==> src/rtl/alu_if.sv <==
// Bus bundle between the datapath controller and the accumulator ALU.
interface alu_if;
   logic [4:0]  opcode;
   logic [15:0] operand;
   logic        read;
   logic        write;
   logic [15:0] accout;
   logic        flag;

   modport master (
      output opcode,
      output operand,
      output read,
      output write,
      input  accout,
      input  flag
   );

   modport slave (
      input  opcode,
      input  operand,
      input  read,
      input  write,
      output accout,
      output flag
   );
endinterface

==> src/rtl/alu.sv <==
// 16-bit accumulator ALU: acc is loaded by write, modified by opcodes, and
// copied to the registered accout port on read. A single status flag holds
// carry/borrow/shift-out/zero/compare results.
module alu (
   input  logic clk,
   input  logic rst_n,
   alu_if.slave bus
);

   localparam logic [4:0] op_add    = 5'b00001;
   localparam logic [4:0] op_sub    = 5'b00010;
   localparam logic [4:0] op_adc    = 5'b00011;
   localparam logic [4:0] op_sbb    = 5'b00100;
   localparam logic [4:0] op_and    = 5'b00101;
   localparam logic [4:0] op_or     = 5'b00110;
   localparam logic [4:0] op_xor    = 5'b00111;
   localparam logic [4:0] op_not    = 5'b01000;
   localparam logic [4:0] op_shl    = 5'b01001;
   localparam logic [4:0] op_shr    = 5'b01010;
   localparam logic [4:0] op_sar    = 5'b01011;
   localparam logic [4:0] op_rol    = 5'b01100;
   localparam logic [4:0] op_ror    = 5'b01101;
   localparam logic [4:0] op_inc    = 5'b01110;
   localparam logic [4:0] op_dec    = 5'b01111;
   localparam logic [4:0] op_cmpeq  = 5'b10000;
   localparam logic [4:0] op_cmpltu = 5'b10001;
   localparam logic [4:0] op_cmplts = 5'b10010;
   localparam logic [4:0] op_neg    = 5'b10011;

   logic [15:0] acc_q;
   logic [15:0] accout_q;
   logic        flag_q;

   logic [15:0] res;
   logic        res_flag;
   logic [16:0] sum;

   assign bus.accout = accout_q;
   assign bus.flag   = flag_q;

   // Next acc/flag for the selected opcode; NOP and reserved codes hold state.
   // Bit 16 of the 17-bit sum is carry for additions and borrow for subtractions.
   always_comb begin
      res      = acc_q;
      res_flag = flag_q;
      sum      = '0;
      case (bus.opcode)
         op_add: begin
            sum      = {1'b0, acc_q} + {1'b0, bus.operand};
            res      = sum[15:0];
            res_flag = sum[16];
         end
         op_sub: begin
            sum      = {1'b0, acc_q} - {1'b0, bus.operand};
            res      = sum[15:0];
            res_flag = sum[16];
         end
         op_adc: begin
            sum      = {1'b0, acc_q} + {1'b0, bus.operand} + {16'b0, flag_q};
            res      = sum[15:0];
            res_flag = sum[16];
         end
         op_sbb: begin
            sum      = {1'b0, acc_q} - {1'b0, bus.operand} - {16'b0, flag_q};
            res      = sum[15:0];
            res_flag = sum[16];
         end
         op_and: begin
            res      = acc_q & bus.operand;
            res_flag = (res == 16'h0000);
         end
         op_or: begin
            res      = acc_q | bus.operand;
            res_flag = (res == 16'h0000);
         end
         op_xor: begin
            res      = acc_q ^ bus.operand;
            res_flag = (res == 16'h0000);
         end
         op_not: begin
            res      = ~acc_q;
            res_flag = (res == 16'h0000);
         end
         op_shl: begin
            res      = {acc_q[14:0], 1'b0};
            res_flag = acc_q[15];
         end
         op_shr: begin
            res      = {1'b0, acc_q[15:1]};
            res_flag = acc_q[0];
         end
         op_sar: begin
            res      = {acc_q[15], acc_q[15:1]};
            res_flag = acc_q[0];
         end
         op_rol: begin
            res      = {acc_q[14:0], acc_q[15]};
            res_flag = acc_q[15];
         end
         op_ror: begin
            res      = {acc_q[0], acc_q[15:1]};
            res_flag = acc_q[0];
         end
         op_inc: begin
            sum      = {1'b0, acc_q} + 17'd1;
            res      = sum[15:0];
            res_flag = sum[16];
         end
         op_dec: begin
            sum      = {1'b0, acc_q} - 17'd1;
            res      = sum[15:0];
            res_flag = sum[16];
         end
         op_cmpeq:  res_flag = (acc_q == bus.operand);
         op_cmpltu: res_flag = (acc_q < bus.operand);
         op_cmplts: res_flag = ($signed(acc_q) < $signed(bus.operand));
         op_neg: begin
            sum      = 17'd0 - {1'b0, acc_q};
            res      = sum[15:0];
            res_flag = (acc_q != 16'h0000);
         end
         default: ;
      endcase
   end

   // State update: write beats op execution; read copies the pre-edge acc and
   // suppresses execution when it appears alone.
   always_ff @(posedge clk or negedge rst_n) begin
      if (!rst_n) begin
         acc_q    <= 16'h0000;
         accout_q <= 16'h0000;
         flag_q   <= 1'b0;
      end else begin
         if (bus.read) begin
            accout_q <= acc_q;
         end
         if (bus.write) begin
            acc_q <= bus.operand;
         end else if (!bus.read) begin
            acc_q  <= res;
            flag_q <= res_flag;
         end
      end
   end

endmodule

==> src/flat_wrapper.sv <==
// flat-port wrapper written by rule: the top's interface ports become plain ports
module alu_flat 
  (clk, rst_n, bus_opcode, bus_operand, bus_read, bus_write, bus_accout, bus_flag);
  alu_if bus_i ();
  input  logic clk;
  input  logic rst_n;
  input wire logic [$bits(bus_i.opcode)-1:0] bus_opcode;
  input wire logic [$bits(bus_i.operand)-1:0] bus_operand;
  input wire logic [$bits(bus_i.read)-1:0] bus_read;
  input wire logic [$bits(bus_i.write)-1:0] bus_write;
  output wire logic [$bits(bus_i.accout)-1:0] bus_accout;
  output wire logic [$bits(bus_i.flag)-1:0] bus_flag;
  assign bus_i.opcode = bus_opcode;
  assign bus_i.operand = bus_operand;
  assign bus_i.read = bus_read;
  assign bus_i.write = bus_write;
  assign bus_accout = bus_i.accout;
  assign bus_flag = bus_i.flag;
  alu u_core (.clk(clk), .rst_n(rst_n), .bus(bus_i));
endmodule
==> config.mk <==
export PLATFORM = ihp-sg13g2
export DESIGN_NAME = alu_flat
export DESIGN_NICKNAME = d
export VERILOG_FILES = /design/src/rtl/alu_if.sv /design/src/rtl/alu.sv /design/src/flat_wrapper.sv
export SDC_FILE = /design/constraint.sdc
export NUM_CORES = 1
export LEC_CHECK = 0
export ABC_AREA = 1
export BUFFER_PORTS_ARGS = -buffer_cell sg13g2_buf_2
export CORE_UTILIZATION = 41
export DETAILED_ROUTE_END_ITERATION = 10
export PLACE_DENSITY = 0.67
export REMOVE_ABC_BUFFERS = 1
export SYNTH_ARGS = -nofsm -noshare
export SYNTH_HDL_FRONTEND = slang
export SYNTH_SLANG_ARGS = --single-unit
==> constraint.sdc <==
create_clock -name clk -period 2.92 [get_ports clk]
set_clock_uncertainty 0.2 [all_clocks]
set_input_delay 0 -clock clk [delete_from_list [all_inputs] [get_ports clk]]
set_output_delay 0 -clock clk [all_outputs]
set_load 0.05 [all_outputs]
# [Yosys cells after proc, flatten, opt, wreduce, memory -nomap -nowiden]
# Index checks and enable logic that the tools add are counted.
[classes] n_eq_ne=22 mux=4 n_lt_le_gt_ge=2 addsub=7 mul=0 n_div=0 n_shift=0 bitwise_logic=6 n_reduce_logical=13
[ops] op="$pmux W16 S16" count=1
[ops] op="$logic_not A16 Y1" count=4
[ops] op="$reduce_bool A16 Y1" count=3
[ops] op="$eq A5 B4 Y1 const B" count=8
[ops] op="$lt A16 B16 Y1" count=2
[ops] op="$mux W16" count=2
[ops] op="$eq A5 B3 Y1 const B" count=4
[ops] op="$eq A5 B5 Y1 const B" count=4
[ops] op="$add A16 B1 Y17 const B" count=1
[ops] op="$add A16 B16 Y17" count=1
[ops] op="$add A17 B1 Y17" count=1
[ops] op="$reduce_bool A17 Y1" count=1
[ops] op="$sub A16 B1 Y17 const B" count=1
[ops] op="$sub A16 B16 Y17" count=1
[ops] op="$sub A17 B1 Y17" count=1
[ops] op="$and A16 B16 Y16" count=1
[ops] op="$eq A16 B16 Y1" count=1
[ops] op="$not A16 Y16" count=1
[ops] op="$or A16 B16 Y16" count=1
[ops] op="$pmux W1 S16" count=1
[ops] op="$sub A1 B16 Y16 const A" count=1
[ops] op="$xor A16 B16 Y16" count=1
[ops] op="$eq A5 B2 Y1 const B" count=2
[ops] op="$reduce_and A3 Y1" count=2
[ops] op="7 further kinds" count=8
[totals] latch_bits=0 mem_bits_rw=0 reg_bits=33 mem_count=0 rom_bits=0 wordCells=58 input_bits=25

# [Longest topological paths before layout]
# Gate-level depths: netlist of the first run.
[depth] depth_word=5 depth_mapped=29 depth_no_buf=28

# [Least setup slack after synthesis of the first run]
# No wires, ideal clock.
[synth_timing] kind="reg-to-reg" from="reg u_core.acc_q[2]" to="reg u_core.acc_q[15]" setup_time_ps=118 arrival_time_ps=2052 slack_ps=550 stages_incl_launch_ff=27 cell_sequence="dfrbpq_1 > buf_16 > nand2_2 > nor2b_2 > inv_4 > xnor2_1 > nor2b_2 > nand2_2 > nor2_2 > nand2_2 > nor2_2 > nand2_2 > nor2_2 > nand2_2 > nor2_2 > nand2_2 > nand2b_2 > nor2_2 > inv_2 > nor2_2 > nand2_2 > nand3_1 > nand2_2 > nor2_2 > nand2_2 > nand2_2 > nand2_2"
[synth_between] elab_chain_cells=5 elab_cells_between_ends=10 cone_classes="add/sub (7); mux (3)"
[synth_rtl] item="start: declaration" line_no="alu.sv:30" rtl="logic [15:0] acc_q;"
[synth_rtl] item="start signal: assignment" line_no="alu.sv:138" rtl="acc_q <= bus.operand;"
[synth_rtl] item="start signal: assignment" line_no="alu.sv:140" rtl="acc_q <= res;"
[synth_rtl] item="$sub A16 B16 Y17 or $add A16 B16 Y17 (tied branches)"
[synth_rtl] item="$sub A17 B1 Y17 or $add A17 B1 Y17 (tied branches)" line_no="alu.sv:64, alu.sv:59"
[synth_rtl] item="$pmux W16 S16 *" line_no="alu.sv:47" rtl="case (bus.opcode)"
[synth_rtl] item="$mux W16 *" line_no="alu.sv:139" rtl="end else if (!bus.read) begin"
[synth_rtl] item="$mux W16 *" line_no="alu.sv:137" rtl="if (bus.write) begin"
# Every way passes the cells marked *; elsewhere a longest branch is shown, timed or not. The select of a mux whose other input is x is not followed.
# A chain may end at the register's enable or synchronous reset.

# [Final worst setup path of the first run]
[layout_timing] from="reg u_core.acc_q[0]" to="reg u_core.acc_q[15]"
# Same word-level chain as after synthesis.

==> results of run 1 <==
-- state kept, by name, indices dropped and copies added (netlist names) --
register           flops
u_core.acc_q          16
u_core.bus.accout     16
u_core.bus.flag        1
-- kinds of logic after synthesis --
group                  after synthesis
XOR/XNOR                            41
flip-flops                          33
AND/OR/NAND/NOR                    501
AO/OA/AOI/OAI                      183
buffers and inverters              166
-- metrics by stage --
stage	instances	total power, W	hold slack, ns	util	setup slack [ns]
global route	1002	0.00266	0.0676	0.449	-0.0629
floorplan	882	0.00172	-0.124	-	0.540
finish	1002	0.00247	0.0415	0.449	0.157
global placement	962	0.00203	0.0138	0.423	0.189
detailed placement	962	0.00204	0.0137	0.423	0.131
CTS	997	0.00246	0.0265	0.447	0.119
-- cell usage after synthesis (4+ instances only) --
library cell,count,area (um2)
inv_4,5,54.4
nand4_1,21,229
nand3_1,48,435
buf_4,6,87.1
nor2b_2,6,76.2
nand2_1,143,1040
o21ai_1,75,680
buf_2,4,36.3
nand2b_1,28,254
a21oi_1,70,635
nor2_1,115,835
a221oi_1,14,203
nor2_2,28,305
and2_1,7,63.5
nor3_1,17,154
nand2b_2,4,58.1
nand2_2,55,599
inv_1,108,588
nor2b_1,6,54.4
a22oi_1,20,217
buf_1,25,181
inv_2,11,79.8
xor2_1,4,58.1
nor4_1,12,131
buf_8,4,94.3
xnor2_1,37,537
dfrbpq_1,33,1620
-- layer usage --
metal / wire length [um] / vias up
Metal1: - / 3188
Metal2: 11700 / 2929
Metal3: 11900 / 243
Metal4: 1620 / 7
Metal5: 92 / -
-- layout make-up --
class / instances / area share
Multi-Input combinational cell: 725 / 0.653
Sequential cell: 33 / 0.156
Timing Repair Buffer: 104 / 0.0969
Inverter: 124 / 0.0698
Clock buffer: 9 / 0.0205
Clock inverter: 7 / 0.00368
-- critical path: cells and delay by family (launching register included) --
family                 cells  cell delay, ns
buffers and inverters      4            0.32
flip-flops                 1            0.24
AO/OA/AOI/OAI              1            0.10
AND/OR/NAND/NOR           22            1.81
-- timing repair --
action	CTS	global route
setup buffers	0	5
resized for setup	0	1
setup endpoints to repair	0	4
hold endpoints to repair	20	0
hold buffers	19	0
-- worst paths after layout --
path,to,cells after the start,start,slack [ns]
worst max-delay path,u_core.acc_q[15],27,u_core.acc_q[0],0.16
worst min-delay path,u_core.bus.flag,5,bus_operand[15],0.04
worst min register to register,u_core.bus.accout[7],2,u_core.bus.accout[7],0.09
max in group asynchronous,u_core.bus.accout[13],4,rst_n,1.74
min in group asynchronous,u_core.bus.accout[8],2,rst_n,0.20
worst max register to register,u_core.acc_q[15],27,u_core.acc_q[0],0.16
-- report_power, final --
group | total, W | switching [W] | internal (W)
combinational | 0.00127 | 0.000826 | 0.000442
clock | 0.000392 | 0.000158 | 0.000233
sequential | 0.000814 | 0.0000812 | 0.000733
==> impl_metrics.json, run 1 <==
{
  "run_status": "completed",
  "number_of_global_route_vias_before_repair": 6175,
  "ios": 42,
  "synthDistinctLibCells": 38,
  "finalWorstPathRequiredPeriod_ns": 2.76,
  "clock_latency_ns": 0.18,
  "via_count": 6367,
  "grt_first_pass_wirelength_um": 39900,
  "place.detailed.hpwl_um": 20300,
  "layout.filler_cells": 1582,
  "cp_slowest_stage_delay_ns": 0.24,
  "initial_antenna_violation_count": 0,
  "ctsLongestPathBuffers": 2,
  "post_route_cells_drive_above_1_share": 0.165,
  "die_area_um2": 35400,
  "timing_worst_slew_pin_value_ns": 0.513,
  "groute.layer.metal3.usage": 0.161,
  "drtIter0Drc": 452,
  "final_cell_area_um2": 10400,
  "power.density_cell_area_nw_per_um2": 239,
  "setup_violations": 0,
  "design.core.area_um2": 23100,
  "synth-compound-area-share": 0.186,
  "gr-max-usage-layer": "Metal2",
  "synth-xor-area-share": 0.0620,
  "multi_input_combinational_cell_area_um2": 6760,
  "critical_path.max_fanout": 6,
  "timing.slew.headroom": 0.796,
  "worst_setup_end_kind": "flip-flop",
  "fmaxAchievable_ghz": 0.362,
  "tritoncts": "built",
  "global_route.usage.total": 0.0960,
  "drt-vias-per-instance": 6.35,
  "irDropWorstVdd_v": 0.00791,
  "fp.dieH_um": 188,
  "cts_root_buf": "buf_8",
  "grt_use_metal2": 0.227,
  "mean_cell_area_of_the_mapped_netlist_um2": 10.4,
  "rows": 40,
  "initial_core_utilization": 0.416,
  "gr-total-overflow": 0,
  "report.final.hold_viol_count": 0,
  "timing.critical_path.from_type": "flip-flop",
  "yosys_warnings": 1,
  "synth_simple_gate_area_share": 0.455,
  "req_time_crit_path_ns": 2.79,
  "die-width_um": 188,
  "layout.cells.most_common": "nand2_1",
  "final-seq-area_um2": 1620,
  "min-delay-path-class": "input pin to flip-flop",
  "crit_path_frequent_cell": "nand2_2",
  "final_antenna_net_count": 0,
  "detail_route.drc_violations": 0,
  "finalWirelength_um": 25300,
  "critPathKind": "flip-flop to flip-flop",
  "synth_ff_type": "dfrbpq_1",
  "final_net_count": 1022,
  "port_buffers": 41,
  "synthMuxAreaShare": 0,
  "grt_setup_unrepaired": "true",
  "area_growth_syn_to_layout_pct": 7.80,
  "final-max-slew-violation-count": 0,
  "detailedRoute.firstPassIterationCount": 4,
  "clock_tree.htree_level_count": 3,
  "gp_routability_congestion": 0.508,
  "total_negative_slack_for_setup_checks_ns": 0,
  "combinational_family_with_the_most_area_after_synthesis": "simple AND/OR/NAND/NOR gates",
  "cap_violations": 0,
  "fin_crit_share": 0.946,
  "cts.clk_slew.worst_paths_ns": 0.03,
  "antenna_cells": 0,
  "mostFrequentLayoutCells": "143 x nand2_1, 115 x inv_1, 115 x nor2_1, 75 x o21ai_1, 70 x a21oi_1",
  "worst_path_arrival_ns": 2.63,
  "netlist_area_um2": 9600,
  "p_leak_nw": 818,
  "placed_standard_cell_area_um2": 9750,
  "critical_path.slowest_cell": "dfrbpq_1",
  "groute.layer.metal4.usage": 0.00226,
  "synth_seq_area_share": 0.168,
  "number_of_max_fanout_violations_in_the_final_report": 0,
  "postSynthCellCount": 924,
  "cts-buffers-inserted": 9,
  "tapCellCount": 0,
  "clock_sinks": 33,
  "detail_route.wl_per_cell_um": 25.3,
  "grt_start_max_net_pins": 9,
  "ys_ff_latch": 33
}
Note: power is estimated with default switching activity, not from simulation.
==> inputs of run 2 (changes only) <==
BUFFER_PORTS_ARGS = -buffer_cell sg13g2_buf_4   (was -buffer_cell sg13g2_buf_2)
CORE_UTILIZATION = 54   (was 41)
PLACE_DENSITY = 0.82   (was 0.67)
clock period = 3.5 ns   (was 2.92 ns; I/O delays follow)
==> run 2 against run 1 <==
Against the previous run: critical endpoint unchanged; critical path depth is 1 higher; register-to-register slack better by 0.13 ns; largest power group unchanged; largest cell class unchanged; via count is 3.7% higher; design area is 1.7% higher.
==> impl_metrics.json, run 2 (synthesis gave the netlist of run 1 again) <==
{
  "run_status": "completed",
  "regToRegEndpoint": "u_core.acc_q[15]",
  "worstRegToRegCells": 28,
  "grt_setup_unrepaired": "false",
  "min-delay-path-class": "input pin to flip-flop",
  "fmaxAchievable_ghz": 0.311,
  "cts.clk_slew.worst_paths_ns": 0.05,
  "drt-vias-per-instance": 6.59,
  "timing_worst_slew_pin_value_ns": 0.476,
  "critical_path.max_fanout": 8,
  "total_negative_slack_for_setup_checks_ns": 0,
  "port_buffers": 41,
  "critical_path_buf_inv_count": 3,
  "finalWorstPathRequiredPeriod_ns": 3.22,
  "global_route.usage.total": 0.118,
  "timing.critical_path.from_type": "flip-flop",
  "clock_latency_ns": 0.24,
  "initial_core_utilization": 0.562,
  "detailedRoute.firstPassIterationCount": 5,
  "worst_path_arrival_ns": 3.13,
  "rows": 34,
  "fp.dieH_um": 168,
  "gp_routability_congestion": 0.537,
  "detail_route.wl_per_cell_um": 24.5,
  "timing.reg2reg.setup_slack_ns": 0.28,
  "setup_violations": 0,
  "number_of_global_route_vias_before_repair": 6086,
  "gr-total-overflow": 0,
  "cp_slowest_stage_delay_ns": 0.39,
  "final.setup.worst_slack_ns": 0.283,
  "power.density_cell_area_nw_per_um2": 188,
  "via_count": 6603,
  "number_of_max_fanout_violations_in_the_final_report": 0,
  "final_net_count": 1022,
  "holdBufCountCts": 23,
  "fin_crit_share": 0.919,
  "drtIter0Drc": 592,
  "place.detailed.hpwl_um": 19400,
  "final_antenna_net_count": 0,
  "hp-start": "bus_opcode[1]",
  "post-layout-total-power_w": 0.00198,
  "timing.slew.headroom": 0.810,
  "ios": 42,
  "clock_tree.htree_level_count": 3,
  "post-cts-setup-buffer-count": 0,
  "crit_path_frequent_cell": "nand2_2",
  "critical_path.slowest_cell": "dlygate4sd3_1",
  "worst_setup_end_kind": "flip-flop",
  "grt_start_max_net_pins": 9,
  "detail_route.drc_violations": 0,
  "cts_root_buf": "buf_4",
  "layout.cells.most_common": "nand2_1",
  "clock_sinks": 33,
  "report.final.hold_viol_count": 0,
  "initial_antenna_violation_count": 0,
  "design.core.area_um2": 17100,
  "tritoncts": "built",
  "die-width_um": 168,
  "mostFrequentLayoutCells": "143 x nand2_1, 115 x inv_1, 115 x nor2_1, 75 x o21ai_1, 70 x a21oi_1",
  "rr_startpoint": "u_core.acc_q[0]",
  "dpl_worst_slack_ns": 0.762,
  "final-max-slew-violation-count": 0,
  "finalWirelength_um": 24500,
  "req_time_crit_path_ns": 3.42,
  "p_leak_nw": 438,
  "critPathTopFamily": "simple AND/OR/NAND/NOR gates",
  "cap_violations": 0,
  "critPathKind": "flip-flop to flip-flop",
  "post_route_cells_drive_above_1_share": 0.164,
  "grt_first_pass_wirelength_um": 38800,
  "timing.hold.worst_endpoint": "u_core.acc_q[0]",
  "area_growth_syn_to_layout_pct": 9.64,
  "irDropWorstVdd_v": 0.00294,
  "cts-buffers-inserted": 9,
  "antenna_cells": 0,
  "tapCellCount": 0,
  "postCtsResizedCells": 0,
  "ctsLongestPathBuffers": 2,
  "die_area_um2": 28300,
  "hold-path-cell-count": 7
}
## run 2: cell types whose count changed in the layout (fill, tap and decap cells not counted), sizes merged
| cell | before | now |
|---|---|---|
| buf | 94 | 90 |
| dlygate4sd3 | 19 | 23 |
## run 2: how the worst max path moves through the flow
stage,cells past startpoint,to,from,slack [ns]
after global placement,26,u_core.acc_q[14],u_core.acc_q[0],0.81
final,28,u_core.acc_q[15],u_core.acc_q[0],0.28
after CTS,25,u_core.acc_q[15],u_core.acc_q[1],0.38
after global routing,28,u_core.acc_q[15],u_core.acc_q[0],0.01
after detailed placement,26,u_core.acc_q[14],u_core.acc_q[0],0.76
after floorplan,23,u_core.acc_q[15],u_core.acc_q[0],1.12
## run 2: where the power goes
group	internal [W]	total (W)	switching [W]
clock	0.000100	0.000213	0.000112
sequential	0.000609	0.000677	0.0000670
combinational	0.000394	0.00109	0.000691
## run 2: final cells by class
cell class                      instances  area (um2)
Clock buffer                            9         131
Inverter                              124         722
Multi-Input combinational cell        725        6760
Fill cell                            1073        6560
Sequential cell                        33        1620
Clock inverter                          7        38.1
Timing Repair Buffer                  104        1260
## run 2: metrics by stage
stage / utilization / area, um2 / cells / hold WS (ns)
after floorplan: - / 9100 / 882 / -0.124
after global placement: 0.584 / 9980 / 963 / 0.0160
after detailed placement: 0.584 / 9980 / 963 / 0.0164
after CTS: 0.616 / 10500 / 1002 / 0.0310
after global routing: 0.616 / 10500 / 1002 / 0.0473
final: 0.616 / 10500 / 1002 / 0.0454
## run 2: per-layer routing
layer   track usage  routed length (um)
Metal5            0                  95
Metal4      0.00385                2610
Metal2        0.291               10700
Metal3        0.189               11100
## run 2: worst register-to-register path: cells and delay by family (launching register included)
kind | cells | stage delay, ns
buffers and inverters | 3 | 0.64
DFF | 1 | 0.22
xor gates and xnor gates | 1 | 0.16
AOI/OAI and AO/OA | 1 | 0.10
and+or+nand+nor | 23 | 1.79
